### src/rtl/host_seq_pkg.sv
// Shared types and constants for the host command sequencer: opcodes, FSM states,
// status bit positions, FrontPanel endpoint addresses and the multiplier step.
package host_seq_pkg;

   typedef enum logic [2:0] {
      OP_NOP   = 3'd0,
      OP_ADD   = 3'd1,
      OP_SUB   = 3'd2,
      OP_MUL   = 3'd3,
      OP_LDLED = 3'd4,
      OP_RDLED = 3'd5,
      OP_ILL6  = 3'd6,
      OP_ILL7  = 3'd7
   } op_e;

   typedef enum logic [1:0] {
      ST_ARM      = 2'd0,
      ST_IDLE     = 2'd1,
      ST_EXEC     = 2'd2,
      ST_MUL_ITER = 2'd3
   } state_e;

   localparam int STAT_BUSY     = 0;
   localparam int STAT_ERR      = 1;
   localparam int STAT_OVF      = 2;
   localparam int STAT_OP_LSB   = 8;
   localparam int STAT_CNT_LSB  = 16;
   localparam int STAT_DONE_TAG = 31;

   localparam logic [7:0] WIRE_OPERAND_A = 8'h00;
   localparam logic [7:0] WIRE_OPERAND_B = 8'h01;
   localparam logic [7:0] WIRE_CMD       = 8'h02;
   localparam logic [7:0] WIRE_RESULT    = 8'h20;
   localparam logic [7:0] WIRE_STATUS    = 8'h21;

   // One shift-add step: {hi, lo} holds the running partial product in hi and the
   // unconsumed multiplier bits in lo; the add carry is shifted back into bit 63.
   function automatic logic [63:0] mul_step(input logic [63:0] prod, input logic [31:0] mcand);
      logic [32:0] sum;
      sum = {1'b0, prod[63:32]} + (prod[0] ? {1'b0, mcand} : 33'd0);
      return {sum, prod[31:1]};
   endfunction

endpackage

### src/rtl/seq_mul32.sv
// Iterative 32x32 shift-add multiplier; the first step is folded into the start cycle.
// Built only when HOST_SEQ_MUL_EN is defined.
`ifdef HOST_SEQ_MUL_EN
module seq_mul32
   import host_seq_pkg::*;
#(
   parameter int MUL_CYCLES = 32
) (
   input  logic        clk,
   input  logic        reset,
   input  logic        start,
   input  logic [31:0] a,
   input  logic [31:0] b,
   output logic        busy,
   output logic        done,
   output logic [63:0] product
);

   logic [31:0] mcand;
   logic [5:0]  remaining;

   always_ff @(posedge clk) begin
      if (reset) begin
         busy      <= 1'b0;
         mcand     <= '0;
         remaining <= '0;
         product   <= '0;
      end else if (start) begin
         busy      <= 1'b1;
         mcand     <= a;
         remaining <= 6'(MUL_CYCLES - 1);
         product   <= mul_step({32'd0, b}, a);
      end else if (busy) begin
         if (remaining == 6'd0) begin
            busy <= 1'b0;
         end else begin
            remaining <= remaining - 6'd1;
            product   <= mul_step(product, mcand);
         end
      end
   end

   // All MUL_CYCLES steps have been applied once the counter has drained.
   assign done = busy && (remaining == 6'd0);

endmodule
`endif

### src/rtl/host_op_sequencer.sv
// Host command sequencer with toggle-tag handshake, arithmetic ops and the shared LED counter.
// Define HOST_SEQ_MUL_EN to build the multi-cycle multiplier; otherwise MUL is an illegal opcode.
module host_op_sequencer
   import host_seq_pkg::*;
#(
   parameter int MUL_CYCLES = 32
) (
   input  logic        clk,
   input  logic        reset,
   input  logic        tick,
   input  logic        button_n,
   input  logic [31:0] cmd_word,
   input  logic [31:0] operand_a,
   input  logic [31:0] operand_b,
   output logic [31:0] result,
   output logic [31:0] status,
   output logic [7:0]  led
);

   if (MUL_CYCLES != 32) begin : g_bad_mul_cycles
      $error("host_op_sequencer: MUL_CYCLES must be 32");
   end

   state_e      state;
   op_e         op_q;
   op_e         cmd_op;
   logic        last_tag, tag_q, cmd_new;
   logic        busy, err, ovf, done_tag;
   logic [31:0] a_q, b_q;
   logic [7:0]  count;

   assign cmd_op  = op_e'(cmd_word[2:0]);
   assign cmd_new = (state == ST_IDLE) && (cmd_word[31] != last_tag);

`ifdef HOST_SEQ_MUL_EN
   logic        mul_start, mul_busy, mul_done;
   logic [63:0] mul_product;

   assign mul_start = cmd_new && (cmd_op == OP_MUL);

   seq_mul32 #(.MUL_CYCLES(MUL_CYCLES)) u_mul (
      .clk     (clk),
      .reset   (reset),
      .start   (mul_start),
      .a       (operand_a),
      .b       (operand_b),
      .busy    (mul_busy),
      .done    (mul_done),
      .product (mul_product)
   );
`endif

   always_ff @(posedge clk) begin
      if (reset) begin
         state    <= ST_ARM;
         last_tag <= 1'b0;
         tag_q    <= 1'b0;
         op_q     <= OP_NOP;
         a_q      <= '0;
         b_q      <= '0;
         result   <= '0;
         busy     <= 1'b0;
         err      <= 1'b0;
         ovf      <= 1'b0;
         done_tag <= 1'b0;
         count    <= '0;
      end else begin
         // A LDLED completing below overrides this tick update.
         if (tick) count <= button_n ? count + 8'd1 : count - 8'd1;

         case (state)
            ST_ARM: begin
               last_tag <= cmd_word[31];
               state    <= ST_IDLE;
            end
            ST_IDLE: begin
               if (cmd_new) begin
                  last_tag <= cmd_word[31];
                  tag_q    <= cmd_word[31];
                  op_q     <= cmd_op;
                  a_q      <= operand_a;
                  b_q      <= operand_b;
                  busy     <= 1'b1;
`ifdef HOST_SEQ_MUL_EN
                  state    <= (cmd_op == OP_MUL) ? ST_MUL_ITER : ST_EXEC;
`else
                  state    <= ST_EXEC;
`endif
               end
            end
            ST_EXEC: begin
               err      <= 1'b0;
               ovf      <= 1'b0;
               case (op_q)
                  OP_NOP:   ;
                  OP_ADD:   {ovf, result} <= {1'b0, a_q} + {1'b0, b_q};
                  OP_SUB: begin
                     result <= a_q - b_q;
                     ovf    <= (a_q < b_q);
                  end
                  OP_LDLED: count  <= a_q[7:0];
                  OP_RDLED: result <= {24'd0, count};
                  default:  err    <= 1'b1;
               endcase
               done_tag <= tag_q;
               busy     <= 1'b0;
               state    <= ST_IDLE;
            end
`ifdef HOST_SEQ_MUL_EN
            ST_MUL_ITER: begin
               if (mul_done || !mul_busy) begin
                  result   <= mul_product[31:0];
                  ovf      <= |mul_product[63:32];
                  err      <= 1'b0;
                  done_tag <= tag_q;
                  busy     <= 1'b0;
                  state    <= ST_IDLE;
               end
            end
`endif
            default: state <= ST_IDLE;
         endcase
      end
   end

   always_comb begin
      status                           = '0;
      status[STAT_BUSY]                = busy;
      status[STAT_ERR]                 = err;
      status[STAT_OVF]                 = ovf;
      status[STAT_OP_LSB +: 3]         = op_q;
      status[STAT_CNT_LSB +: 8]        = count;
      status[STAT_DONE_TAG]            = done_tag;
   end

   assign led = ~count;

endmodule
### config.mk
export PLATFORM = asap7
export DESIGN_NAME = host_op_sequencer
export DESIGN_NICKNAME = d
export VERILOG_FILES = /design/src/rtl/host_seq_pkg.sv /design/src/rtl/seq_mul32.sv /design/src/rtl/host_op_sequencer.sv
export SDC_FILE = /design/constraint.sdc
export NUM_CORES = 1
export LEC_CHECK = 0
export BUFFER_PORTS_ARGS = -buffer_cell BUFx2_ASAP7_75t_R
export CORE_ASPECT_RATIO = 1.75
export CORE_MARGIN = 2
export CORE_UTILIZATION = 41
export CORNER = BC
export DETAILED_ROUTE_END_ITERATION = 7
export GPL_TIMING_DRIVEN = 0
export HOLD_SLACK_MARGIN = 6.0
export PLACE_DENSITY = 0.61
export REMOVE_ABC_BUFFERS = 1
export SKIP_LAST_GASP = 1
export SYNTH_ARGS = -nofsm -noshare
export SYNTH_HDL_FRONTEND = slang
export SYNTH_SLANG_ARGS = --single-unit
### constraint.sdc
# times in ps, capacitances in fF
create_clock -name clk -period 510 [get_ports clk]
set_input_delay 0 -clock clk [delete_from_list [all_inputs] [get_ports clk]]
set_output_delay 0 -clock clk [all_outputs]
set_load 10 [all_outputs]
### asap7_excerpts/config.mk
# From asap7/config.mk (excerpt)
# A value set with ?= is a default, which the design's own settings replace.
export DONT_USE_CELLS          = *x1p*_ASAP7* *xp*_ASAP7*
export DONT_USE_CELLS          += SDF* ICG*
export PLACE_DENSITY ?= 0.60
export MIN_ROUTING_LAYER       ?= M2
export MIN_CLK_ROUTING_LAYER   ?= M4
export MAX_ROUTING_LAYER       ?= M7
### asap7_excerpts/tech.lef
# From asap7/lef/asap7_tech_1x_201209.lef (excerpt)
LAYER M1
  TYPE ROUTING ;
  DIRECTION VERTICAL ;
  PITCH 0.036 ;
  WIDTH 0.018 ;
END M1
LAYER M2
  TYPE ROUTING ;
  DIRECTION HORIZONTAL ;
  WIDTH 0.018 ;
  PITCH 0.045 0.036 ;
END M2
LAYER M3
  TYPE ROUTING ;
  DIRECTION VERTICAL ;
  PITCH 0.036 ;
  WIDTH 0.018 ;
END M3
LAYER M4
  TYPE ROUTING ;
  DIRECTION HORIZONTAL ;
  PITCH 0.048 ;
  WIDTH 0.024 ;
END M4
LAYER M5
  TYPE ROUTING ;
  DIRECTION VERTICAL ;
  PITCH 0.048 ;
  WIDTH 0.024 ;
END M5
LAYER M6
  TYPE ROUTING ;
  DIRECTION HORIZONTAL ;
  PITCH 0.064 ;
  WIDTH 0.032 ;
END M6
LAYER M7
  TYPE ROUTING ;
  DIRECTION VERTICAL ;
  PITCH 0.064 ;
  WIDTH 0.032 ;
  TYPE ROUTING ;
  DIRECTION VERTICAL ;
END M7
# From asap7/lef/asap7sc7p5t_28_R_1x_220121a.lef (excerpt)
SITE asap7sc7p5t
  CLASS CORE ;
  SIZE 0.054 BY 0.270 ;
END asap7sc7p5t
### asap7_excerpts/setRC.tcl
# From asap7/setRC.tcl (excerpt)
# Resistance in kohm and capacitance in fF, per um of wire. Final timing uses extracted values instead.
set_layer_rc -layer M2 -resistance 4.62311E-02 -capacitance 1.84542E-01
set_layer_rc -layer M3 -resistance 3.63251E-02 -capacitance 1.53955E-01
set_layer_rc -layer M4 -resistance 2.03083E-02 -capacitance 1.89434E-01
set_layer_rc -layer M5 -resistance 1.93005E-02 -capacitance 1.71593E-01
set_layer_rc -layer M6 -resistance 1.18619E-02 -capacitance 1.76146E-01
set_layer_rc -layer M7 -resistance 1.25311E-02 -capacitance 1.47030E-01
set_wire_rc -signal -resistance 3.23151E-02 -capacitance 1.73323E-01
set_wire_rc -clock -resistance 5.13971E-02 -capacitance 1.44549E-01
### asap7_excerpts/cells.lib
/* An excerpt, not the whole library; the values are those that the flow read. Cells: for some kinds
   of gate, the type with the most instances after synthesis. It also covers part of the worst setup
   path after layout. Delay tables are given for some arcs of that path. Further tables are
   examples, with their first few index points only. All files have the units and conditions of the
   first. Everything else is left out. */
/* asap7/lib/NLDM/asap7sc7p5t_AO_RVT_FF_nldm_211120.lib.gz */
library (asap7sc7p5t_AO_RVT_FF_nldm_211120) {
  delay_model : table_lookup;
  capacitive_load_unit (1,ff);
  leakage_power_unit : "1pW";
  time_unit : "1ps";
  voltage_unit : "1V";
  input_threshold_pct_fall : 50;
  input_threshold_pct_rise : 50;
  nom_temperature : 0;
  nom_voltage : 0.77;
  output_threshold_pct_fall : 50;
  output_threshold_pct_rise : 50;
  slew_lower_threshold_pct_fall : 10;
  slew_lower_threshold_pct_rise : 10;
  slew_upper_threshold_pct_fall : 90;
  slew_upper_threshold_pct_rise : 90;
  operating_conditions (PVT_0P77V_0C) {
    process : 1;
    temperature : 0;
    voltage : 0.77;
  }
  lu_table_template (delay_template_7x7_x1) {
    variable_1 : input_net_transition;
    variable_2 : total_output_net_capacitance;
  }
  cell (AO21x1_ASAP7_75t_R) {
    area : 0.08748;
    pin (Y) {
      direction : output;
      function : "(A1 * A2) + (B)";
      max_capacitance : 46.08;
      timing () {
        related_pin : "A2";
        timing_sense : positive_unate;
        timing_type : combinational;
        cell_fall (delay_template_7x7_x1) {
          index_1 ("5, 10, 20, 40, 80, 160, 320");
          index_2 ("0.72, 1.44, 2.88, 5.76, 11.52, 23.04, 46.08");
          values ( \
            "13.5205, 15.6911, 19.4653, 26.3651, 39.7711, 66.3741, 119.53", \
            "14.8948, 17.0571, 20.8193, 27.7271, 41.1169, 67.7302, 120.902", \
            "17.4909, 19.6835, 23.4778, 30.3877, 43.7983, 70.4115, 123.585", \
            "21.1703, 23.4258, 27.2584, 34.3194, 47.8001, 74.4034, 127.569", \
            "26.5069, 28.8672, 32.8303, 39.9146, 53.4545, 80.2446, 133.423", \
            "34.1768, 36.7735, 40.9373, 48.097, 61.5962, 88.3598, 141.811", \
            "45.7735, 48.6897, 53.2838, 60.7222, 74.4077, 100.927, 154.238" \
          );
        }
      }
    }
    pin (A1) {
      direction : input;
      capacitance : 0.620008;
    }
    pin (A2) {
      direction : input;
      capacitance : 0.634173;
    }
    pin (B) {
      direction : input;
      capacitance : 0.634463;
    }
  }
}
/* asap7/lib/NLDM/asap7sc7p5t_INVBUF_RVT_FF_nldm_220122.lib.gz */
library (asap7sc7p5t_INVBUF_RVT_FF_nldm_211120) {
  lu_table_template (delay_template_7x7_x1) {
    variable_1 : input_net_transition;
    variable_2 : total_output_net_capacitance;
  }
  cell (INVx1_ASAP7_75t_R) {
    area : 0.04374;
    leakage_power () {
      value : 32.6162;
    }
    pin (Y) {
      direction : output;
      function : "!A";
      max_capacitance : 46.08;
      timing () {
        related_pin : "A";
        timing_sense : negative_unate;
        timing_type : combinational;
        cell_fall (delay_template_7x7_x1) {
          index_1 ("5, 10, 20, 40, 80, 160, 320");
          index_2 ("0.72, 1.44, 2.88, 5.76, 11.52, 23.04, 46.08");
          values ( \
            "4.69356, 6.37879, 9.72935, 16.3992, 29.7051, 56.2699, 109.458", \
            "5.91043, 7.93671, 11.3697, 17.9746, 31.2557, 57.8164, 110.967", \
            "7.4414, 10.1602, 14.3589, 21.2492, 34.4354, 61.0358, 114.182", \
            "9.35102, 13.0167, 18.6943, 27.2499, 40.9069, 67.4718, 120.526", \
            "11.6061, 16.525, 24.021, 35.6269, 53.035, 80.1167, 133.667", \
            "14.0438, 20.6049, 30.6629, 45.8437, 69.4384, 104.651, 159.314", \
            "15.9662, 24.7547, 38.2493, 58.9832, 90.5531, 137.12, 207.424" \
          );
        }
      }
    }
    pin (A) {
      direction : input;
      capacitance : 0.683716;
    }
  }
}
/* asap7/lib/NLDM/asap7sc7p5t_OA_RVT_FF_nldm_211120.lib.gz */
library (asap7sc7p5t_OA_RVT_FF_nldm_211120) {
  power_lut_template (power_template_7x7_x1) {
    variable_1 : input_transition_time;
    variable_2 : total_output_net_capacitance;
  }
  cell (OA211x2_ASAP7_75t_R) {
    area : 0.11664;
    leakage_power () {
      value : 109.87;
    }
    pin (Y) {
      direction : output;
      function : "(A1 * B * C) + (A2 * B * C)";
      max_capacitance : 92.16;
      internal_power () {
        related_pin : "C";
        when : "(!A1 * A2 * B)";
        rise_power (power_template_7x7_x1) {
          index_1 ("5, 10");
          index_2 ("1.44, 2.88, 5.76");
          values ( \
            "0.241871, 0.248194, 0.257926", \
            "0.239628, 0.245737, 0.255553" \
          );
        }
      }
    }
    pin (A1) {
      direction : input;
      capacitance : 0.541166;
    }
    pin (A2) {
      direction : input;
      capacitance : 0.570419;
    }
    pin (B) {
      direction : input;
      capacitance : 0.437017;
    }
    pin (C) {
      direction : input;
      capacitance : 0.447261;
    }
  }
}
/* asap7/lib/NLDM/asap7sc7p5t_SEQ_RVT_FF_nldm_220123.lib */
library (asap7sc7p5t_SEQ_RVT_FF_nldm_220123) {
  power_lut_template (passive_power_template_7x1) {
    variable_1 : input_transition_time;
  }
  cell (DFFHQNx1_ASAP7_75t_R) {
    area : 0.2916;
    leakage_power () {
      value : 150.698;
    }
    pin (QN) {
      direction : output;
      function : "IQN";
      max_capacitance : 46.08;
    }
    pin (CLK) {
      direction : input;
      capacitance : 0.52201;
      internal_power () {
        when : "(!D * !QN)";
        fall_power (passive_power_template_7x1) {
          index_1 ("5, 10");
          values ( \
            "0.729938, 0.724046" \
          );
        }
      }
    }
    pin (D) {
      direction : input;
      capacitance : 0.62135;
    }
    ff (IQN,IQNN) {
      clocked_on : "CLK";
      next_state : "!D";
    }
  }
}
# Word-level counts from Yosys, hierarchy flattened
# Cells that the tools add are included.
[classes]
n_addsub = 4
magnitude_cmp = 1
eq_ne = 8
mux = 13
n_bitwise = 2
reduce_logical = 12
[op_table]
columns = ["operator", "count"]
rows = [
  ["$pmux W32 S3", 1],
  ["$add A32 B32 Y33", 1],
  ["$lt A32 B32 Y1", 1],
  ["$mux W8", 4],
  ["$sub A32 B32 Y32", 1],
  ["$add A8 B1 Y8 const B", 1],
  ["$not A8 Y8", 1],
  ["$reduce_and A2 Y1", 4],
  ["$sub A8 B1 Y8 const B", 1],
  ["$eq A3 B3 Y1 const B", 2],
  ["$pmux W1 S2", 3],
  ["$mux W1", 5],
  ["$reduce_or A5 Y1", 1],
  ["$reduce_bool A2 Y1", 2],
  ["$eq A3 B1 Y1 const B", 1],
  ["$eq A3 B2 Y1 const B", 1],
  ["$logic_not A3 Y1", 1],
  ["$reduce_bool A3 Y1", 1],
  ["$eq A2 B1 Y1 const B", 1],
  ["$eq A2 B2 Y1 const B", 1],
  ["$logic_not A2 Y1", 1],
  ["$ne A2 B2 Y1 const B", 1],
  ["$reduce_or A2 Y1", 1],
  ["$logic_and A1 B1 Y1", 1],
  ["2 further kinds", 2],
]
[totals]
register_bits = 115
input_bits = 100
output_inout_bits = 72
word_cells = 53

# Longest topological paths before layout
[logic_depth]
ltp_word = 5
depth_mapped = 11

# Least setup slack after synthesis
# Ideal clock, no wire load.
[synth_timing]
kind = "reg-to-reg"
startpoint = "reg b_q[1]"
endpoint = "reg result[24]"
setup_time_ps = 10.1
arrival_time_ps = 290.0
required_time_ps = 499.9
setup_slack_ps = 209.9
path_stages_with_launch = 12
n_path_buf = 0
period_less_slack_ps = 300.1
cell_sequence = "DFFHQNx1 -> INVx1 -> FAx1 -> MAJx2 -> MAJx2 -> OA211x2 -> OA22x2 -> OA211x2 -> OA21x2 -> XNOR2x1 -> AO221x1 -> OA211x2"
[synth_via]
elab_chain_cells = 2
[synth_rtl]
columns = ["item", "line", "source"]
rows = [
  ["start: declaration", "host_op_sequencer.sv:29", "logic [31:0] a_q, b_q;"],
  ["start signal: assignment", "host_op_sequencer.sv:82", "b_q <= operand_b;"],
  ["$sub A32 B32 Y32 / $add A32 B32 Y33 (equally long branches)", "host_op_sequencer.sv:98, host_op_sequencer.sv:96", ""],
  ["$pmux W32 S3 *", "host_op_sequencer.sv:94", "case (op_q)"],
  ["end signal: assignment", "host_op_sequencer.sv:96", "OP_ADD: {ovf, result} <= {1'b0, a_q} + {1'b0, b_q};"],
  ["end signal: assignment", "host_op_sequencer.sv:98", "result <= a_q - b_q;"],
  ["end signal: assignment", "host_op_sequencer.sv:102", "OP_RDLED: result <= {24'd0, count};"],
  ["end: declaration", "host_op_sequencer.sv:15", "output logic [31:0] result,"],
]
# Every way passes the cells marked *; elsewhere a longest branch is shown, timed or not.
# A chain may end at the register's enable or synchronous reset.

# Final worst setup path
[layout_timing]
startpoint = "reg op_q[2]"
endpoint = "reg result[20]"
[layout_via]
elab_chain_cells = 3
[layout_rtl]
columns = ["item", "line", "source"]
rows = [
  ["start: declaration", "host_op_sequencer.sv:25", "op_e op_q;"],
  ["start signal: assignment", "host_op_sequencer.sv:80", "op_q <= cmd_op;"],
  ["$eq A3 B2 Y1, or another cell as far along", "host_op_sequencer.sv:94", ""],
  ["$reduce_bool A3 Y1 (no source line)", "-", ""],
  ["$reduce_and A2 Y1 (no source line)", "-", ""],
]
# Several ways; a longest one is shown, not always the timed one.

# Use of the excerpt's cells after synthesis
[synth_cells_by_type]
columns = ["cell", "count", "area_um2"]
rows = [
  ["OA211x2", 121, 14.113],
  ["DFFHQNx1", 115, 33.534],
  ["INVx1", 110, 4.811],
  ["AO21x1", 54, 4.724],
  ["types not in the excerpt (39)", 740, 81.284],
  ["total", 1140, 138.466],
]

# Cell delays on the worst setup path of the routed design
# Loads are pin plus wire capacitance. Wire resistance can move a delay away from a plain table lookup.
[layout_path_start]
kind = "reg-to-reg"
launch_clk_at_ps = 58.1
[layout_arcs]
columns = ["cell", "arc", "edges", "wire_delay_in_ps", "in_slew_ps", "fanout", "load_fF", "cell_delay_ps"]
rows = [
  ["DFFHQNx1", "CLK to QN", "rise to rise", 0.0, 8.8, 6, 5.00, 50.2],
  ["INVx1", "A to Y", "rise to fall", 0.6, 39.3, 5, 3.62, 20.6],
  ["OR3x1", "C to Y", "fall to fall", 0.1, 27.2, 25, 28.30, 85.0],
  ["NAND2x1", "A to Y", "fall to rise", 4.1, 156.3, 15, 17.44, 99.4],
  ["OA21x2", "A1 to Y", "rise to rise", 8.3, 144.9, 1, 1.43, 35.4],
  ["OAI21x1", "B to Y", "rise to fall", 0.1, 11.8, 1, 0.68, 8.0],
  ["AO21x1", "A2 to Y", "fall to fall", 0.0, 25.9, 1, 1.18, 19.9],
  ["OA211x2", "B to Y", "fall to fall", 0.2, 12.2, 1, 0.65, 26.3],
]
[layout_capture]
arrival_time_ps = 416.4
required_time_ps = 562.8
setup_slack_ps = 146.3

==> flow_summary.toml <==
[drt]
wl_m3_microns = 2020
routedWlPerCell_microns = 2.13
postRouteAntennaNets = 0
routed_wl_microns = 3680
viasPerCell = 6.83
num_vias = 11800
routedLengthm2_microns = 1300
drt_iter0_drc = 269
drcViolationCount = 0
wl_m4_microns = 214
drt-pass1-iter-count = 4

[synth]
synth.distinct_cells = 43
synth-main-ff-cell = "DFFHQNx1"
synth-async-reset-ratio_pct = 0
synth_cells = 1140
synth_warnings = 1
synth.largest_area_cell = "DFFHQNx1"
syn_avg_cell_area_sq_um = 0.121
netlist_area_sq_um = 138
yosysTopAreaCellShare_pct = 24.2
synthTopCellsByArea = "DFFHQNx1 24%, OA211x2 10%, NAND2x1 6.7%"
synth_seq_cells = 115
ys_seq_area_share_pct = 24.2

[setup_path]
cp.arrival_ps = 416
reg2reg_from = "op_q[2]"
crit_required_ps = 563
critPathKind = "flip-flop to flip-flop"
crit_path_start = "op_q[2]"
worstPathMaxFanout = 25
cp-start-kind = "flip-flop"
worst_setup_path_end_kind = "flip-flop"

[global_routing]
grt_max_degree = 68
grt-ovfl-total = 0
grt_pass1_wl_microns = 5570
grt_pass1_vias = 10700
track_usage_pct = 8.56

[floorplan]
core_sq_um = 332
die_w_microns = 17.9
die_area_sq_um = 506
dieHeight_microns = 28.3
start_util_pct = 41.7
row_count = 89
ioPinCount = 172

[final_layout]
design_area_sq_um = 178
area_growth_pct = 28.8
nNetsFinal = 1637
drive_gt1_share_pct = 60.6
diodes = 0

[timing]
slew_headroom_pct = 42.2
final-hold-violation-count = 0
finalSetupTns_ps = 0
finClkSkew_ps = 7.30
report.final.slew_viol_count = 0
fin_crit_sh_pct = 71.3
max_freq_mhz = 2750
period_minus_slack_ps = 364
rsz0062_at_grt = "false"
finalSetupViolations = 0
tightest_slew_ps = 185

[placed_design]
postPlaceCellArea_sq_um = 147
place_congestion = 0.558
port_buffers = 126
dpl.hpwl_microns = 2740

[clock_tree]
cts_root_buffer = "BUFx8"
clock-sinks = 115
cts_tree = "done"
cts_setup_buffers = 0
ctsResizeCount = 0
cts_hold_buffers = 281
clkLatencyLatePin_ps = 62
clk_pin_slew_ps = 9
cts_made_buffers = 17
clockBufferDepth = 2
htreeDepth = 4

[worst_hold_path]
hold_start = "operand_a[10]"
hold_class = "input port to flip-flop"

[power_and_ir_drop]
ir_drop_v = 0.00360
leakage_uw = 0.124
p_per_area_nw_per_um2 = 9670

[flow_run]
drv_cap = 0

[run_status]
outcome = "finished, final reports clean"
logic make-up after synthesis:
group | count (synthesis) | share of synthesized area [%]
simple gates | 331 | 21.7
buf+inv | 206 | 8.97
xor+xnor | 80 | 9.40
other cells | 1 | 0.0316
fa+ha+maj | 45 | 4.48
flops | 115 | 24.2
compound gates | 362 | 31.2
final cells by class:
class / count / area [sq um]
flip-flops and latches: 115 / 33.5
inverters: 110 / 4.83
tie cells: 17 / 0.744
repair buffers: 454 / 34.1
fillers: 1832 / 154
clock buffers: 26 / 7.06
clock inverters: 5 / 0.394
multi-input cells: 818 / 92.5
well taps: 178 / 5.19
stage by stage:
step	utilization, %	setup WS [ps]	hold WS, ps	cells	power, uW
5_1_grt	53.7	138	6.27	1723	1770
3_3_place_gp	43.9	-28.5	22.4	1364	1120
3_5_place_dp	44.4	147	22.6	1369	1090
4_1_cts	52.8	151	-5.95	1681	1720
2_1_floorplan	-	56.3	-4.74	1060	1020
6_report	53.7	146	8.24	1723	1730
cells in the mapped netlist (all sizes together) (18+ instances only):
library cell  instances
AND3                 24
XNOR2                56
OA211               121
OAI21                18
NAND2               106
INV                 110
NOR2                 18
DFFHQN              115
MAJ                  41
OR2                  56
OA21                 71
XOR2                 24
AND2                 66
AOI21                20
OR4                  20
BUF                  96
AO21                 54
OR3                  19
AO221                22
routing by layer:
layer | global-route usage (%) | vias to the layer above | part of all wire (%)
M7 | 0 | - | 0
M6 | 0 | 0 | 0
M5 | 2.93 | 0 | 4.1
M4 | 2.10 | 102 | 5.8
M3 | 19.9 | 483 | 55
M2 | 16.1 | 6449 | 35
M1 | - | 4732 | -
worst paths after layout:
kind	slack (ps)	cells past startpoint	endpoint
max	146	7	result[20]
min	8	6	a_q[10]
max reg2reg	146	7	result[20]
min reg2reg	41	1	result[4]
worst max-delay path: stages, from the launching register on:
cell and delay [ps]:
DFFHQNx1 50, INVx1 21, OR3x1 85, NAND2x1 99, OA21x2 35, OAI21x1 8, AO21x1 20, OA211x2 26
registers in the layout, summed over array words and instances (netlist names):
register and count:
err 1, a_q 32, done_tag 1, result 32
ovf 1, tag_q 1, last_tag 1, count 8
state 2, b_q 32, busy 1, op_q 3
cell usage in the layout, fill, tap and decap left out, types with 24 or more instances in the layout:
cell type | synthesis | routed
OA211x2 | 121 | 121
DFFHQNx1 | 115 | 115
AND3x1 | 24 | 24
XNOR2x2 | 43 | 43
INVx1 | 110 | 109
MAJx2 | 41 | 41
BUFx2 | 80 | 451
AND2x2 | 66 | 66
OA21x2 | 71 | 71
OR2x2 | 56 | 56
NAND2x1 | 106 | 106
XOR2x2 | 24 | 24
AO21x1 | 54 | 54
where the power goes:
group          internal, uW  total [uW]  switching, uW
sequential              385         439           54.0
combinational           363         714            351
clock                   397         572            175
total                  1140        1730            581
Note: power is estimated with default switching activity, not from simulation.
